[src/rtl/fpu_pkg.sv]
// ----------------------------------------------------------------------------
// fpu_pkg
// Shared types and constants for the single-precision rounding datapath:
// rounding-mode encoding, fflags bit positions, special encodings, the
// rounder FSM state and operand class enums, and the overflow-direction helper.
// ----------------------------------------------------------------------------
package fpu_pkg;

    typedef enum logic [2:0] {
        RM_RNE = 3'b000,
        RM_RTZ = 3'b001,
        RM_RDN = 3'b010,
        RM_RUP = 3'b011,
        RM_RMM = 3'b100
    } rm_e;

    // fflags = {NV, DZ, OF, UF, NX}
    localparam int FF_NX = 0;
    localparam int FF_UF = 1;
    localparam int FF_OF = 2;
    localparam int FF_DZ = 3;
    localparam int FF_NV = 4;

    localparam logic [9:0]  EXP_INF    = 10'h0FF;
    localparam logic [31:0] CANON_NAN  = 32'h7FC00000;
    localparam logic [31:0] MAX_FINITE = 32'h7F7FFFFF;

    typedef enum logic [1:0] {
        ST_IDLE,
        ST_CAPTURE,
        ST_SHIFT,
        ST_ROUND
    } state_e;

    // Operand class, decided once in CAPTURE so later shifting cannot
    // disturb it (a long subnormal shift can leave the mantissa all zero).
    typedef enum logic [1:0] {
        CLS_NORMAL,
        CLS_TINY,
        CLS_ZERO,
        CLS_SPECIAL
    } class_e;

    // On overflow: does the rounding direction reach infinity, or stop at
    // the largest finite magnitude? Reserved modes behave as RNE.
    function automatic logic overflow_to_inf(input logic sign, input logic [2:0] rm);
        case (rm)
            RM_RTZ:  return 1'b0;
            RM_RDN:  return sign;
            RM_RUP:  return ~sign;
            default: return 1'b1;
        endcase
    endfunction

endpackage

[src/rtl/float_round_inc.sv]
// ----------------------------------------------------------------------------
// float_round_inc
// Combinational increment decision for IEEE-754 rounding.
//   sign   : operand sign
//   rm     : rounding mode (reserved codes behave as RNE)
//   lsb    : least significant kept mantissa bit (for ties-to-even)
//   round  : guard bit just below the lsb
//   sticky : OR of every bit below the guard bit
//   inc    : 1 when the kept mantissa must be incremented by one ulp
// ----------------------------------------------------------------------------
module float_round_inc
    import fpu_pkg::*;
(
    input  logic       sign,
    input  logic [2:0] rm,
    input  logic       lsb,
    input  logic       round,
    input  logic       sticky,
    output logic       inc
);

    always_comb begin
        // NOTE: a default before the case keeps every path assigned, so no latch is inferred.
        inc = 1'b0;
        case (rm)
            RM_RTZ:  inc = 1'b0;
            RM_RDN:  inc = sign & (round | sticky);
            RM_RUP:  inc = ~sign & (round | sticky);
            RM_RMM:  inc = round;
            default: inc = round & (sticky | lsb);
        endcase
    end

endmodule

[src/rtl/float_rounder.sv]
// ----------------------------------------------------------------------------
// float_rounder
// Multi-cycle rounder producing an IEEE-754 single from an unrounded
// mantissa/exponent with guard and sticky bits.
//
// FSM: IDLE -> CAPTURE -> (SHIFT) -> ROUND -> IDLE. A load in any state
// aborts the current operation and restarts from CAPTURE.
//
// Build option FLOAT_ROUNDER_SUBNORMAL_EN:
//   defined   : tiny operands are denormalised in SHIFT, one right shift per
//               cycle, min(1-exp_in, MAX_SHIFT) cycles, then rounded.
//   undefined : tiny operands flush to signed zero with UF|NX; no SHIFT state.
//
// Ports
//   clk, reset          clock (rising edge), asynchronous active-high reset
//   load                one-cycle operand capture pulse
//   man_in[23:0]        mantissa, hidden bit at [23]
//   exp_in[9:0]         biased exponent, two's complement
//   sgn_in              sign
//   round_bit           guard bit
//   sticky_bit          sticky bit
//   final_res           special result, passed through without rounding
//   IV, DZ              upstream invalid / divide-by-zero flags
//   rm[2:0]             rounding mode
//   result[31:0]        rounded single-precision result
//   fflags[4:0]         {NV, DZ, OF, UF, NX}
//   valid               one-cycle result pulse
//   busy                operation in flight
// ----------------------------------------------------------------------------
module float_rounder
    import fpu_pkg::*;
#(
    parameter int MAX_SHIFT = 25
) (
    input  logic        clk,
    input  logic        reset,
    input  logic        load,
    input  logic [23:0] man_in,
    input  logic [9:0]  exp_in,
    input  logic        sgn_in,
    input  logic        round_bit,
    input  logic        sticky_bit,
    input  logic        final_res,
    input  logic        IV,
    input  logic        DZ,
    input  logic [2:0]  rm,
    output logic [31:0] result,
    output logic [4:0]  fflags,
    output logic        valid,
    output logic        busy
);

    state_e      state;
    class_e      cls_r;
    class_e      cls_next;
    logic [23:0] man_r;
    logic [9:0]  exp_r;
    logic        sgn_r;
    logic        rb_r;
    logic        sb_r;
    logic        fr_r;
    logic        iv_r;
    logic        dz_r;
    logic [2:0]  rm_r;

    logic        round_up;
    logic        inexact;
    logic        frac_carry;
    logic [22:0] frac_sum;
    logic [9:0]  exp_post;
    logic [31:0] res_next;
    logic [4:0]  flags_next;

`ifdef FLOAT_ROUNDER_SUBNORMAL_EN
    localparam int CNT_W = $clog2(MAX_SHIFT + 1);

    logic [CNT_W-1:0] shift_cnt;
    logic [CNT_W-1:0] shift_amt;
    logic [10:0]      shift_need;

    // Only evaluated for tiny operands (exp <= 0), so 1 - exp is positive.
    assign shift_need = 11'd1 - {exp_r[9], exp_r};
    assign shift_amt  = (shift_need > 11'(MAX_SHIFT)) ? CNT_W'(MAX_SHIFT)
                                                      : shift_need[CNT_W-1:0];
`endif

    // Classification of the captured operand.
    always_comb begin
        cls_next = CLS_NORMAL;
        if (fr_r)
            cls_next = CLS_SPECIAL;
        else if (man_r == '0)
            cls_next = CLS_ZERO;
        else if (exp_r[9] || exp_r == '0)
            cls_next = CLS_TINY;
    end

    float_round_inc u_round_inc (
        .sign   (sgn_r),
        .rm     (rm_r),
        .lsb    (man_r[0]),
        .round  (rb_r),
        .sticky (sb_r),
        .inc    (round_up)
    );

    // Adding on the 23-bit fraction: a carry out means the mantissa wrapped
    // from 0xFFFFFF to 0x800000 (exponent + 1), or that a subnormal became
    // the smallest normal (exponent field 1). frac_sum is already 0 then.
    assign {frac_carry, frac_sum} = {1'b0, man_r[22:0]} + {23'b0, round_up};
    assign inexact  = rb_r | sb_r;
    // Normal operands have exp_r in 1..511, so this cannot wrap.
    assign exp_post = exp_r + {9'b0, frac_carry};

    always_comb begin
        res_next           = {sgn_r, 31'b0};
        flags_next         = '0;
        flags_next[FF_NV]  = iv_r;
        flags_next[FF_DZ]  = dz_r & ~iv_r;
        case (cls_r)
            CLS_SPECIAL: begin
                if (exp_r == EXP_INF && man_r[22])
                    res_next = CANON_NAN;
                else if (exp_r == EXP_INF && man_r == 24'h800000)
                    res_next = {sgn_r, 8'hFF, 23'b0};
                else if (man_r == '0)
                    res_next = {sgn_r, 31'b0};
                else
                    res_next = {sgn_r, exp_r[7:0], man_r[22:0]};
            end
            CLS_ZERO: begin
                res_next = {sgn_r, 31'b0};
            end
            CLS_TINY: begin
`ifdef FLOAT_ROUNDER_SUBNORMAL_EN
                // Tininess was decided before rounding, so UF needs only inexact.
                res_next          = {sgn_r, 7'b0, frac_carry, frac_sum};
                flags_next[FF_UF] = inexact;
                flags_next[FF_NX] = inexact;
`else
                res_next          = {sgn_r, 31'b0};
                flags_next[FF_UF] = 1'b1;
                flags_next[FF_NX] = 1'b1;
`endif
            end
            default: begin
                if (exp_post >= 10'd255) begin
                    res_next = overflow_to_inf(sgn_r, rm_r) ? {sgn_r, 8'hFF, 23'b0}
                                                            : {sgn_r, MAX_FINITE[30:0]};
                    flags_next[FF_OF] = 1'b1;
                    flags_next[FF_NX] = 1'b1;
                end else begin
                    res_next          = {sgn_r, exp_post[7:0], frac_sum};
                    flags_next[FF_NX] = inexact;
                end
            end
        endcase
    end

    always_ff @(posedge clk or posedge reset) begin
        if (reset) begin
            state  <= ST_IDLE;
            cls_r  <= CLS_NORMAL;
            man_r  <= '0;
            exp_r  <= '0;
            sgn_r  <= 1'b0;
            rb_r   <= 1'b0;
            sb_r   <= 1'b0;
            fr_r   <= 1'b0;
            iv_r   <= 1'b0;
            dz_r   <= 1'b0;
            rm_r   <= '0;
            result <= '0;
            fflags <= '0;
            valid  <= 1'b0;
            busy   <= 1'b0;
`ifdef FLOAT_ROUNDER_SUBNORMAL_EN
            shift_cnt <= '0;
`endif
        end else begin
            // NOTE: non-blocking assignments so every register samples pre-edge values.
            valid <= 1'b0;
            if (load) begin
                man_r <= man_in;
                exp_r <= exp_in;
                sgn_r <= sgn_in;
                rb_r  <= round_bit;
                sb_r  <= sticky_bit;
                fr_r  <= final_res;
                iv_r  <= IV;
                dz_r  <= DZ;
                rm_r  <= rm;
                busy  <= 1'b1;
                state <= ST_CAPTURE;
            end else begin
                case (state)
                    ST_CAPTURE: begin
                        cls_r <= cls_next;
`ifdef FLOAT_ROUNDER_SUBNORMAL_EN
                        if (cls_next == CLS_TINY) begin
                            shift_cnt <= shift_amt;
                            state     <= ST_SHIFT;
                        end else begin
                            state <= ST_ROUND;
                        end
`else
                        state <= ST_ROUND;
`endif
                    end
`ifdef FLOAT_ROUNDER_SUBNORMAL_EN
                    ST_SHIFT: begin
                        // The old guard bit joins sticky; the mantissa lsb becomes the guard.
                        man_r     <= man_r >> 1;
                        rb_r      <= man_r[0];
                        sb_r      <= sb_r | rb_r;
                        shift_cnt <= shift_cnt - CNT_W'(1);
                        if (shift_cnt == CNT_W'(1))
                            state <= ST_ROUND;
                    end
`endif
                    ST_ROUND: begin
                        result <= res_next;
                        fflags <= flags_next;
                        valid  <= 1'b1;
                        busy   <= 1'b0;
                        state  <= ST_IDLE;
                    end
                    default: state <= ST_IDLE;
                endcase
            end
        end
    end

endmodule

[config.mk]
export PLATFORM = ihp-sg13g2
export DESIGN_NAME = float_rounder
export DESIGN_NICKNAME = d
export VERILOG_FILES = /design/src/rtl/fpu_pkg.sv /design/src/rtl/float_round_inc.sv /design/src/rtl/float_rounder.sv
export SDC_FILE = /design/constraint.sdc
export NUM_CORES = 1
export LEC_CHECK = 0
export BUFFER_PORTS_ARGS = -buffer_cell sg13g2_buf_4
export CORE_ASPECT_RATIO = 0.75
export CORE_UTILIZATION = 56
export DETAILED_ROUTE_END_ITERATION = 6
export PLACE_DENSITY = 0.83
export SETUP_SLACK_MARGIN = 0.05
export SLEW_MARGIN = 10
export SYNTH_ARGS = -nofsm -noshare
export SYNTH_HDL_FRONTEND = slang
export SYNTH_HIERARCHICAL = 1
export SYNTH_SLANG_ARGS = --single-unit
export TNS_END_PERCENT = 20
[constraint.sdc]
create_clock -name clk -period 2.5 [get_ports clk]
set_input_delay 0.5 -clock clk [delete_from_list [all_inputs] [get_ports clk]]
set_output_delay 0.5 -clock clk [all_outputs]
set_load 0.02 [all_outputs]
After elaboration in Yosys (flattened, before gate mapping):

Index checks and enable logic that the tools add are counted.

* word-level logic and storage cells: 73
* input port bits: 46
* bits in registers: 86
* output and inout bits: 39

* eq/ne operators: 11
* mux-type cells: 24
* magnitude comparators: 1
* reductions and logical operators: 11
* add/subtract/negate cells: 2
* bitwise operators: 9

Operator list (number)
* 31-bit 2-to-1 mux: 3
* 32-bit case mux with 2 select lines: 1
* 32-bit 2-to-1 mux: 1
* 23-bit by 1-bit adder with 24-bit output: 1
* 24-bit equality test, second input constant: 1
* 24-bit logical NOT: 1
* 24-bit 2-to-1 mux: 1
* 1-bit 2-to-1 mux: 11
* 10-bit by 1-bit adder with 10-bit output: 1
* 10-bit by 8-bit equality test with 1-bit output, second input constant: 1
* 10-bit by 8-bit greater-or-equal comparator with 1-bit output, second input constant: 1
* 10-bit logical NOT: 1
* 2-bit 2-to-1 mux: 4
* 2-bit equality test, second input constant: 3
* 3-bit by 2-bit equality test with 1-bit output, second input constant: 2
* 1-bit bitwise AND: 4
* 2-bit by 1-bit equality test with 1-bit output, second input constant: 2
* 1-bit case mux with 4 select lines: 1
* 2-bit AND reduction: 2
* 2-bit OR reduction: 2
* 3-bit by 1-bit equality test with 1-bit output, second input constant: 1
* 3-bit equality test, second input constant: 1
* 1-bit inverter: 3
* 1-bit case mux with 3 select lines: 1
* 6 further kinds: 8

Depth between registers and ports, before layout:

Gate-level depths: netlist of run 1.

* depth after elaboration: 11
* gate-level depth with buffers: 14
* mapped depth without buffers: 10

Modules after synthesis:

Netlist of run 1, hierarchy kept.

Modules (own cells, without submodules)
* float_rounder: sequential area each 4213.0 um2, area an instance 8082.4 um2, times used 1, cells each 455
* float_round_inc: sequential area each 0.0 um2, area an instance 94.3 um2, times used 1, cells each 9

Worst setup path after synthesis of run 1:

Ideal clock, no wire load.

* path type: register to register
* start point: reg rm_r[0]
* end point: reg result[7]
* stages on the path, launching flop included: 13
* required time: 2.379 ns
* buffers on the path: 2
* slack: 0.679 ns
* data arrival time: 1.699 ns
* setup time: 0.121 ns
* period minus slack after synthesis: 1.821 ns
* cell sequence: dfrbpq_1 -> or2_1 -> o21ai_1 -> a21o_1 -> and4_2 -> nand4_1 -> or4_1 -> a221oi_1 -> buf_4 -> a21o_2 -> buf_8 -> a21oi_2 -> nand2b_1

* cells in the longest elaborated chain, start to end: 7
* elaborated cells on any way between the ends: 14
* those cells by class: add/sub: 2; order compare: 1; eq/ne: 4; mux: 7

RTL lines
* start: declaration: RTL line float_rounder.sv:64 `logic [2:0] rm_r;`
* start signal: assignment: RTL line float_rounder.sv:192 `rm_r <= rm;`
* 3-bit equality test (tied with other cells): RTL line float_round_inc.sv:25 `case (rm)`
* 1-bit case mux with 4 select lines (*): RTL line float_round_inc.sv:25
* via round_up: RTL line float_rounder.sv:66 `logic round_up;`
* 23-bit by 1-bit adder with 24-bit output (*): RTL line float_rounder.sv:110 `assign {frac_carry, frac_sum} = {1'b0, man_r[22:0]} + {23'b0, round_up};`
* 10-bit by 1-bit adder with 10-bit output: RTL line float_rounder.sv:113 `assign exp_post = exp_r + {9'b0, frac_carry};`
* 10-bit by 8-bit greater-or-equal comparator with 1-bit output: RTL line float_rounder.sv:147 `if (exp_post >= 10'd255) begin`
* 31-bit 2-to-1 mux (*): RTL line float_rounder.sv:147
* 32-bit case mux with 2 select lines (*): RTL line float_rounder.sv:120 `case (cls_r)`
* end signal: assignment: RTL line float_rounder.sv:222 `result <= res_next;`
* end: declaration: RTL line float_rounder.sv:47 `output logic [31:0] result,`

Mark *: on every way through the listed nets, which the timed path passes. The rest lies on a longest branch. The select of a mux whose other input is x is not followed.
A chain may end at the register's enable or synchronous reset.

Worst setup path after layout of run 1:

* start point: reg rm_r[0]
* end point: reg result[5]

Same word-level chain as after synthesis.

==> impl_metrics.csv, run 1 <==
group,metric,value,unit
die,ios,85,
global_routing,grt_pass1_vias,4022,
sta,hold_viol,0,
die,taps,0,
logic_synthesis,avgSynthCellArea,17.6,sq um
routing,metal2Wirelength,8120,um
worst_setup_path,worstSetupStartpoint,"rm_r[0]",
worst_setup_path,timing.critical_path.mode_cell,"o21ai_1",
logic_synthesis,netlist.area_leader.share,0.515,
clock_tree,hold_buffers,0,
sta,report.final.slew_viol_count,0,
worst_setup_path,worstSetupStartpointType,"flop",
logic_synthesis,synth_area_leaders,"dfrbpq_1, mux2_1, o21ai_1",
sta,max-slew-margin-rel,0.870,
logic_synthesis,ys_types,31,
clock_tree,clockRootBuffer,"buf_8",
cells_and_area,fill_cells,638,
placed_design,dp_hpwl,13100,um
die,start_util,0.576,
outcome,status,"finished with violations",
logic_synthesis,ys_ff_latch,86,
routing,drc,0,
routing,viasPerCell,6.51,
global_routing,grt_pass1_wl,26900,um
outcome,violations,"max-fanout violations",
logic_synthesis,synth_xor_area_frac,0.0195,
clock_tree,cts.sinks,86,
sta,rsz0062_at_grt,"false",
placed_design,dp_cells,552,
worst_setup_path,r2r_start,"rm_r[0]",
routing,wirelength,16800,um
sta,finalSetupTns,0,ps
logic_synthesis,synth_compound_area_frac,0.127,
die,die_w,175,um
clock_tree,clkTransAtPathRegs,30,ps
worst_setup_path,critPathMaxStageDelay,260,ps
logic_synthesis,synthesis.area,8180,sq um
cells_and_area,seq_area,4210,sq um
power_and_ir_drop,p_per_area,456,nW/um^2
worst_setup_path,arrival,2400,ps
sta,setup_violations,0,
logic_synthesis,synth.net_count,510,
logic_synthesis,synth_ff_type,"dfrbpq_1",
worst_setup_path,path_delay_family,"compound AO/OA/AOI/OAI gates",
worst_setup_path,critical_path_required,2670,ps
sta,skew,7.52,ps
global_routing,overflow,0,
worst_setup_path,critPathKind,"reg -> reg",
routing,firstDrtPassIters,4,
cells_and_area,syn_to_final_growth,23.5,%
run,cap_violations,0,
clock_tree,h-tree-depth,4,
logic_synthesis,syn_inst,464,
cells_and_area,final_layout_size_suffix_gt1_frac,0.187,
routing,wl_per_cell,29.0,um
worst_setup_path,cp_max_fo,8,
die,dieArea,24400,sq um
global_routing,grt_max_degree,17,
power_and_ir_drop,p_leak,338,nW
routing,top_layer_used,"Metal4",
routing,dr_wl_metal4,460,um
sta,worst_pin_slew,326,ps
power_and_ir_drop,ir_worst_vdd,4.21,mV
global_routing,gr-usage-all-layers,0.0970,
die,fp.dieH,140,um
clock_tree,cts_tree,"done",
logic_synthesis,synthSimpleGateAreaFrac,0.184,
cells_and_area,n_antenna_cell,0,
logic_synthesis,synthMuxAreaShare,0.0843,
cells_and_area,final_cells,579,
die,core_area,14200,sq um
worst_setup_path,crit_slowest_cell,"a221oi_1",
clock_tree,cts_inserted_buffers,17,
routing,metal3WireLength,8240,um
routing,vias,3771,
logic_synthesis,synth_comb_area_leader,"simple AND/OR/NAND/NOR gates",
min_path,hp-class,"reg -> reg",
sta,drv_fanout,1,
worst_setup_path,cp_cell_sequence,"or2_1 -> o21ai_1 -> a21o_1 -> and4_2 -> nand4_1 -> or4_1 -> a221oi_1 -> a21oi_1 -> buf_1 -> o21ai_1 -> nand3_1",
clock_tree,insertion_delay,300,ps
worst_setup_path,crit_buf_inv,1,
routing,ant_nets,0,
sta,post-route-period-util,0.893,
logic_synthesis,yosys_warnings,4,
clock_tree,postCtsSetupRepairBufs,0,
routing,drt_iter0_drc,299,
clock_tree,cts_resized,0,
die,row_count,27,
logic_synthesis,synth-seq-area-share,0.515,
worst_setup_path,crit_path_end_kind,"flop",
sta,min_period,2230,ps
clock_tree,clock_path_buffers,2,
cells_and_area,multi_input_area,3390,sq um
min_path,min-delay-start,"fflags[3]",
placed_design,io_buffers,84,
placed_design,gp_congestion,0.504,
global_routing,antenna_found_initial,0,
cells_and_area,fin_nets,617,
sta,max_freq,0.448,GHz
logic_synthesis,synth_top_cell_by_area,"dfrbpq_1",
## worst reg2reg max path, stage delays in order, from the launching register on
cell and delay [ps]:
dfrbpq_1 220, or2_1 130, o21ai_1 100, a21o_1 200, and4_2 240, nand4_1 140
or4_1 230, a221oi_1 260, a21oi_1 250, buf_1 200, o21ai_1 80, nand3_1 80
## routing by layer
metal   up-vias  GRT usage
Metal4        0          0
Metal5        -          0
Metal3      100      0.164
Metal1     1934          -
Metal2     1737      0.232
## cells in the mapped netlist (all sizes together) (12+ instances only)
library cell / instances
dfrbpq: 86
buf: 43
o21ai: 42
mux2: 38
nand3: 38
nand2: 28
inv: 24
a21oi: 22
a22oi: 21
nor2: 19
nor3: 12
## worst paths after layout
path	end	slack [ps]	cells after the start
max	result[5]	270	11
min	fflags[3]	290	2
max reg2reg	result[5]	270	11
min reg2reg	fflags[3]	290	2
max in group asynchronous	result[11]	1370	4
min in group asynchronous	result[17]	600	2
## stage by stage
step	hold slack (ps)	power [mW]	setup slack [ps]	utilization	area, sq um
finish	289	4.61	268	0.711	10100
global route	310	4.78	144	0.711	10100
CTS	294	4.63	316	0.711	10100
detailed placement	290	3.21	325	0.654	9290
global placement	283	3.19	462	0.654	9290
floorplan	277	2.80	304	-	8180
## layout by cell type, fill, tap and decap left out, drive strengths merged, types with 7 or more instances in the layout
| master | synthesis | final |
|---|---|---|
| a21o | 11 | 11 |
| a21oi | 22 | 22 |
| a22oi | 21 | 21 |
| and2 | 10 | 10 |
| and4 | 8 | 8 |
| buf | 43 | 148 |
| dfrbpq | 86 | 86 |
| inv | 24 | 34 |
| mux2 | 38 | 38 |
| nand2 | 28 | 28 |
| nand2b | 10 | 10 |
| nand3 | 38 | 38 |
| nand4 | 11 | 11 |
| nor2 | 19 | 19 |
| nor3 | 12 | 12 |
| nor4 | 9 | 9 |
| o21ai | 42 | 42 |
| or2 | 7 | 7 |
| xnor2 | 9 | 9 |
## power breakdown
| group | internal [mW] | switching (mW) |
|---|---|---|
| combinational | 0.403 | 0.413 |
| sequential | 2.22 | 0.154 |
| clock | 0.969 | 0.445 |
## flip-flops by register name, indices dropped and copies added, names as in the netlist, 2 cells and up
name	flops
rm_r	3
cls_r	2
exp_r	10
result	32
fflags	5
man_r	24
state	2
## kinds of logic after synthesis
| family | count (synthesis) |
|---|---|
| simple gates | 161 |
| compound gates | 101 |
| flops | 86 |
| buf+inv | 67 |
| mux | 38 |
| xor+xnor | 11 |
## final cells by class
class	count	area share
Sequential cell	86	0.417
Multi-Input combinational cell	311	0.336
Timing Repair Buffer	131	0.155
Clock buffer	17	0.0742
Inverter	24	0.0129
Clock inverter	10	0.00539
Note: power is estimated with default switching activity, not from simulation.
==> inputs of run 2 (changes only) <==
--- a/config.mk
+++ b/config.mk
@@ -5,11 +5,12 @@
 export SDC_FILE = /design/constraint.sdc
 export NUM_CORES = 1
 export LEC_CHECK = 0
+export ABC_AREA = 1
 export BUFFER_PORTS_ARGS = -buffer_cell sg13g2_buf_4
 export CORE_ASPECT_RATIO = 0.75
-export CORE_UTILIZATION = 56
+export CORE_UTILIZATION = 57
 export DETAILED_ROUTE_END_ITERATION = 6
-export PLACE_DENSITY = 0.83
+export PLACE_DENSITY = 0.84
 export SETUP_SLACK_MARGIN = 0.05
 export SLEW_MARGIN = 10
 export SYNTH_ARGS = -nofsm -noshare
==> impl_metrics.csv, run 2 <==
group,metric,value,unit
min_path,hp-class,"reg -> reg",
die,row_count,27,
cells_and_area,finalInstanceArea,11600,sq um
worst_setup_path,arrival,3000,ps
die,core_area,14300,sq um
placed_design,gp_congestion,0.519,
global_routing,antenna_found_initial,0,
logic_synthesis,avgSynthCellArea,14.9,sq um
worst_setup_path,r2r_start,"man_r[0]",
power_and_ir_drop,pwr-share-clk,0.301,
outcome,violations,"max-fanout violations, negative setup slack",
sta,rsz0062_at_grt,"true",
placed_design,dp_hpwl,14200,um
power_and_ir_drop,fin_total_pwr,4.73,mW
placed_design,place_area,10200,sq um
logic_synthesis,synth_ff_type,"dfrbpq_1",
die,dieArea,24600,sq um
power_and_ir_drop,p_sw_frac,0.235,
routing,drc,0,
clock_tree,cts_tree,"done",
routing,wl_per_cell,27.0,um
cells_and_area,final_layout_size_suffix_gt1_frac,0.294,
sta,fin_hold_ws,289,ps
worst_setup_path,worstSetupStartpointType,"flop",
sta,max-slew-margin-rel,0.836,
outcome,status,"finished with violations",
logic_synthesis,yosys_warnings,4,
logic_synthesis,syn_inst,566,
sta,setup_violations,33,
logic_synthesis,ys_ff_latch,86,
worst_setup_path,critPathKind,"reg -> reg",
logic_synthesis,synth-seq-area-share,0.499,
logic_synthesis,synth.net_count,612,
sta,max_freq,0.354,GHz
worst_setup_path,crit_path_end_kind,"flop",
cells_and_area,largest_register_ff_count,32,
cells_and_area,fin_nets,793,
routing,firstDrtPassIters,5,
clock_tree,insertion_delay,300,ps
worst_setup_path,r2r_slack,-320,ps
worst_setup_path,r2r_cells,26,
routing,vias,4812,
global_routing,gr-usage-all-layers,0.112,
logic_synthesis,synth_top_cell_by_area,"dfrbpq_1",
cells_and_area,reg.largest.list,"result x32, man_r x24, exp_r x10",
power_and_ir_drop,combPwrFrac,0.205,
clock_tree,h-tree-depth,4,
power_and_ir_drop,p_int,3.62,mW
cells_and_area,top_register,"result",
sta,fin_ws,-325,ps
global_routing,overflow,0,
cells_and_area,final_common_cell,"buf_1",
clock_tree,cts.sinks,86,
sta,worst_pin_slew,411,ps
clock_tree,clockRootBuffer,"buf_8",
global_routing,grt_pass1_wl,31600,um
sta,skew,6.14,ps
die,die_w,176,um
routing,drt_iter0_drc,498,
sta,post-route-period-util,1.13,
global_routing,grt_max_degree,17,
clock_tree,clock_path_buffers,2,
logic_synthesis,synth_most_common_cell,"nand2_1",
sta,drv_fanout,1,
routing,viasPerCell,6.37,
sta,hold_viol,0,
run,cap_violations,0,
die,fp.dieH,140,um
worst_setup_path,r2r-end,"result[0]",
routing,wirelength,20400,um
die,ios,85,
logic_synthesis,netlist_top_cells_count,"nand2_1, dfrbpq_1, a21oi_1",
die,start_util,0.590,
worst_setup_path,critical_path_required,2670,ps
logic_synthesis,ys_types,29,
min_path,worstHoldEndpoint,"state[1]",
cells_and_area,final_cell_mix,"buf_1, buf_4, dfrbpq_1",
power_and_ir_drop,p_leak,289,nW
clock_tree,clkTransAtPathRegs,30,ps
power_and_ir_drop,switching_power,1.11,mW
min_path,worstHoldPathCells,1,
placed_design,io_buffers,84,
die,taps,0,
placed_design,place_ws,-395,ps
worst_setup_path,worstSetupStartpoint,"man_r[0]",
sta,min_period,2820,ps
cells_and_area,syn_to_final_growth,37.1,%
clock_tree,cts_inserted_buffers,17,
power_and_ir_drop,p_per_area,408,nW/um^2
logic_synthesis,synthesis.area,8440,sq um
clock_tree,hold_buffers,0,
logic_synthesis,netlist.area_leader.share,0.499,
sta,finalSetupTns,-8640,ps
power_and_ir_drop,p_seq_frac,0.494,
worst_setup_path,cp_max_fo,8,
sta,report.final.slew_viol_count,0,
routing,ant_nets,0,
power_and_ir_drop,ir_worst_vdd,4.00,mV
logic_synthesis,synth_area_leaders,"dfrbpq_1, nand2_1, a21oi_1",
min_path,min-delay-start,"state[1]",
global_routing,grt_pass1_vias,4767,
cells_and_area,n_antenna_cell,0,
[run 2: power groups by stage]
stage               Combinational, mW  Sequential (mW)  Clock, mW
finish                          0.969             2.34       1.42
global route                     1.05             2.36       1.49
CTS                             0.935             2.33       1.43
detailed placement              0.872             2.34          0
global placement                0.852             2.33          0
floorplan                       0.331             2.43          0
[run 2: area by class of cell]
type / count / area [sq um]
Inverter: 64 / 365
Clock inverter: 10 / 54.4
Fill cell: 483 / 2730
Timing Repair Buffer: 195 / 2340
Multi-Input combinational cell: 383 / 3840
Clock buffer: 17 / 749
Sequential cell: 86 / 4220
[run 2: kinds of logic after synthesis]
family	count (synthesis)	synth area share
and+or+nand+nor	237	0.241
AOI/OAI and AO/OA	119	0.132
buffers and inverters	97	0.0780
DFF	86	0.499
xor gates and xnor gates	19	0.0327
muxes	8	0.0172
[run 2: critical path, cell delays in order (launching register included)]
cell and delay (ps):
dfrbpq_2 210, inv_4 30, nand2_2 40, nand2_2 40, nand2_2 30, nand2_2 50, nand2_2 50, buf_2 80
nand3_1 110, nor3_2 120, nand4_1 170, nor3_2 130, nand4_1 120, buf_2 120, nor3_2 90, nand4_1 170
nor3_2 120, nand4_1 200, nand2b_1 150, nand3_1 100, buf_1 100, buf_2 90, buf_8 80, nand3_1 110
nand2_2 70, nand2_2 60, a21oi_2 60
[run 2: repair_timing]
action	in CTS	in global routing
pin swaps	14	10
cloned	0	0
endpoints found under the setup margin	33	33
endpoints found under the hold margin	0	0
setup buffers	17	7
resized for setup	54	23
[run 2: layer usage]
layer / GRT usage / vias up / wire length, um
Metal2: 0.295 / 2236 / 10300
Metal3: 0.166 / 257 / 8720
Metal4: 0.00280 / 0 / 1360
Metal1: - / 2319 / -
Metal5: 0 / - / 0
[run 2: how the worst max path moves through the flow]
| stage | slack, ps | to | cells past startpoint |
|---|---|---|---|
| after detailed placement | -390 | result[12] | 23 |
| after CTS | -260 | result[22] | 27 |
| final | -320 | result[0] | 26 |
| after global routing | -520 | result[0] | 26 |
| after floorplan | -120 | result[18] | 24 |
| after global placement | -200 | result[17] | 23 |
[run 2: stage by stage]
step | utilization | instances
final | 0.809 | 755
after global routing | 0.809 | 755
after CTS | 0.798 | 748
after detailed placement | 0.714 | 704
after global placement | 0.714 | 704
after floorplan | - | 566
==> inputs of run 3 (changes only) <==
--- a/config.mk
+++ b/config.mk
@@ -7,12 +7,13 @@
 export LEC_CHECK = 0
 export ABC_AREA = 1
 export BUFFER_PORTS_ARGS = -buffer_cell sg13g2_buf_4
+export CELL_PAD_IN_SITES_DETAIL_PLACEMENT = 0
+export CELL_PAD_IN_SITES_GLOBAL_PLACEMENT = 1
 export CORE_ASPECT_RATIO = 0.75
-export CORE_UTILIZATION = 57
+export CORE_UTILIZATION = 44
 export DETAILED_ROUTE_END_ITERATION = 6
-export PLACE_DENSITY = 0.84
+export PLACE_DENSITY = 0.83
 export SETUP_SLACK_MARGIN = 0.05
-export SLEW_MARGIN = 10
 export SYNTH_ARGS = -nofsm -noshare
 export SYNTH_HDL_FRONTEND = slang
 export SYNTH_HIERARCHICAL = 1
==> impl_metrics.csv, run 3 (synthesis gave the netlist of run 2 again) <==
group,metric,value,unit
sta,rsz0062_at_grt,"true",
routing,metal2Wirelength,10300,um
worst_setup_path,crit_buf_inv,8,
clock_tree,cts_tree,"done",
cells_and_area,top_register,"result",
sta,max-slew-margin-rel,0.815,
power_and_ir_drop,switching_power,1.09,mW
die,start_util,0.452,
worst_setup_path,critical_path_required,2670,ps
cells_and_area,reg.largest.list,"result x32, man_r x24, exp_r x10",
global_routing,overflow,0,
placed_design,gp_congestion,0.503,
die,ios,85,
sta,setup_violations,33,
power_and_ir_drop,p_sw_frac,0.231,
cells_and_area,fill_cells,980,
placed_design,dp_hpwl,14400,um
clock_tree,cts_inserted_buffers,17,
sta,min_period,2860,ps
global_routing,grt_pass1_vias,4937,
sta,worst_pin_slew,463,ps
power_and_ir_drop,p_leak,516,nW
clock_tree,clock_path_buffers,2,
routing,metal3WireLength,9140,um
power_and_ir_drop,p_int,3.61,mW
cells_and_area,final_layout_size_suffix_gt1_frac,0.257,
routing,wl_per_cell,25.4,um
die,core_area,18700,sq um
routing,drt_iter0_drc,412,
cells_and_area,largest_register_ff_count,32,
clock_tree,h-tree-depth,4,
worst_setup_path,timing.critical_path.mode_cell,"nand2_2",
placed_design,io_buffers,84,
power_and_ir_drop,combPwrFrac,0.200,
run,cap_violations,0,
clock_tree,clockRootBuffer,"buf_8",
clock_tree,hold_buffers,0,
clock_tree,cts.sinks,86,
routing,drc,0,
power_and_ir_drop,ir_worst_vdd,9.37,mV
clock_tree,clkTransAtPathRegs,30,ps
sta,finalSetupTns,-9210,ps
worst_setup_path,critPathKind,"reg -> reg",
routing,ant_nets,0,
worst_setup_path,cp_max_fo,8,
routing,wirelength,20300,um
sta,hold_viol,0,
routing,vias,4710,
power_and_ir_drop,p_per_area,397,nW/um^2
sta,max_freq,0.349,GHz
sta,skew,3.77,ps
power_and_ir_drop,p_seq_frac,0.497,
cells_and_area,n_antenna_cell,0,
power_and_ir_drop,pwr-share-clk,0.303,
cells_and_area,final_util,0.633,
die,die_w,195,um
global_routing,grt_max_degree,17,
die,row_count,31,
worst_setup_path,worstSetupStartpointType,"flop",
cells_and_area,final_cell_mix,"buf_1, buf_4, dfrbpq_1",
die,taps,0,
worst_setup_path,crit_path_end_kind,"flop",
min_path,hp-class,"reg -> reg",
cells_and_area,syn_to_final_growth,40.1,%
outcome,status,"finished with violations",
worst_setup_path,critPathMaxStageDelay,200,ps
placed_design,place_area,10200,sq um
worst_setup_path,arrival,3030,ps
cells_and_area,finalInstanceArea,11800,sq um
global_routing,grt_pass1_wl,32300,um
sta,report.final.slew_viol_count,0,
global_routing,gr-usage-all-layers,0.0925,
sta,post-route-period-util,1.15,
clock_tree,insertion_delay,300,ps
routing,dr_wl_metal4,868,um
sta,fin_ws,-363,ps
cells_and_area,multi_input_area,3770,sq um
sta,drv_fanout,1,
die,fp.dieH,155,um
routing,firstDrtPassIters,5,
cells_and_area,final_common_cell,"buf_1",
die,dieArea,30200,sq um
sta,fin_hold_ws,291,ps
cells_and_area,fin_nets,835,
cells_and_area,seq_area,4220,sq um
outcome,violations,"max-fanout violations, negative setup slack",
routing,viasPerCell,5.91,
worst_setup_path,crit_slowest_cell,"dfrbpq_2",
worst_setup_path,path_delay_family,"simple AND/OR/NAND/NOR gates",
global_routing,antenna_found_initial,0,
==> run 3: changes by cell type in the layout (fill, tap and decap cells not counted) <==
cell,before,now
buf_16,18,20
buf_1,87,129
a21oi_2,24,19
a21oi_1,41,46
buf_8,15,10
nand2_2,53,42
buf_4,84,86
buf_2,8,9
dfrbpq_1,80,81
nand2_1,59,70
dfrbpq_2,6,5
==> run 3: layer usage <==
metal   GRT usage  vias to the layer above  share of wire
Metal1          -                     2400              -
Metal2      0.233                     2122           0.51
Metal3      0.147                      188           0.45
Metal4   0.000602                        0          0.043
Metal5          0                        -              0
==> run 3: repair_timing <==
item                       4_1_cts  5_1_grt
setup endpoints to repair       33       33
pin swaps                       16       15
setup buffers                   69       10
hold endpoints to repair         0        0
gates resized for setup         33       27
==> run 3: path summary, 6_finish.rpt <==
kind / start / end / slack (ps) / cells after the start
worst max-delay path: rm_r[2] / result[2] / -360 / 27
min in group asynchronous: reset / result[23] / 580 / 2
worst min-delay path: fflags[2] / fflags[2] / 290 / 2
max in group asynchronous: reset / result[4] / 1330 / 4
worst min register to register: fflags[2] / fflags[2] / 290 / 2
worst max register to register: rm_r[2] / result[2] / -360 / 27
==> run 3: worst min-delay path, stage by stage, from the launching register on <==
cell and delay (ps):
dfrbpq_1 180, inv_1 30, a21oi_1 50
==> run 3: power by group through the flow <==
stage	Clock [mW]	Combinational, mW	Sequential (mW)
final	1.42	0.937	2.33
after global routing	1.50	1.02	2.36
after floorplan	0	0.331	2.43
after detailed placement	0	0.866	2.34
after global placement	0	0.856	2.34
after CTS	1.44	0.913	2.33
==> run 3: layout make-up <==
| class | instances | area share |
|---|---|---|
| Clock buffer | 17 | 0.0634 |
| Clock inverter | 10 | 0.00460 |
| Inverter | 64 | 0.0308 |
| Multi-Input combinational cell | 383 | 0.319 |
| Sequential cell | 86 | 0.357 |
| Timing Repair Buffer | 237 | 0.225 |
==> run 3: per-stage QoR <==
stage,setup WS [ps],cells,power (mW)
after floorplan,-122,566,2.76
after global placement,-148,705,3.19
after detailed placement,-254,705,3.21
after CTS,-236,798,4.68
after global routing,-544,797,4.88
final,-363,797,4.70
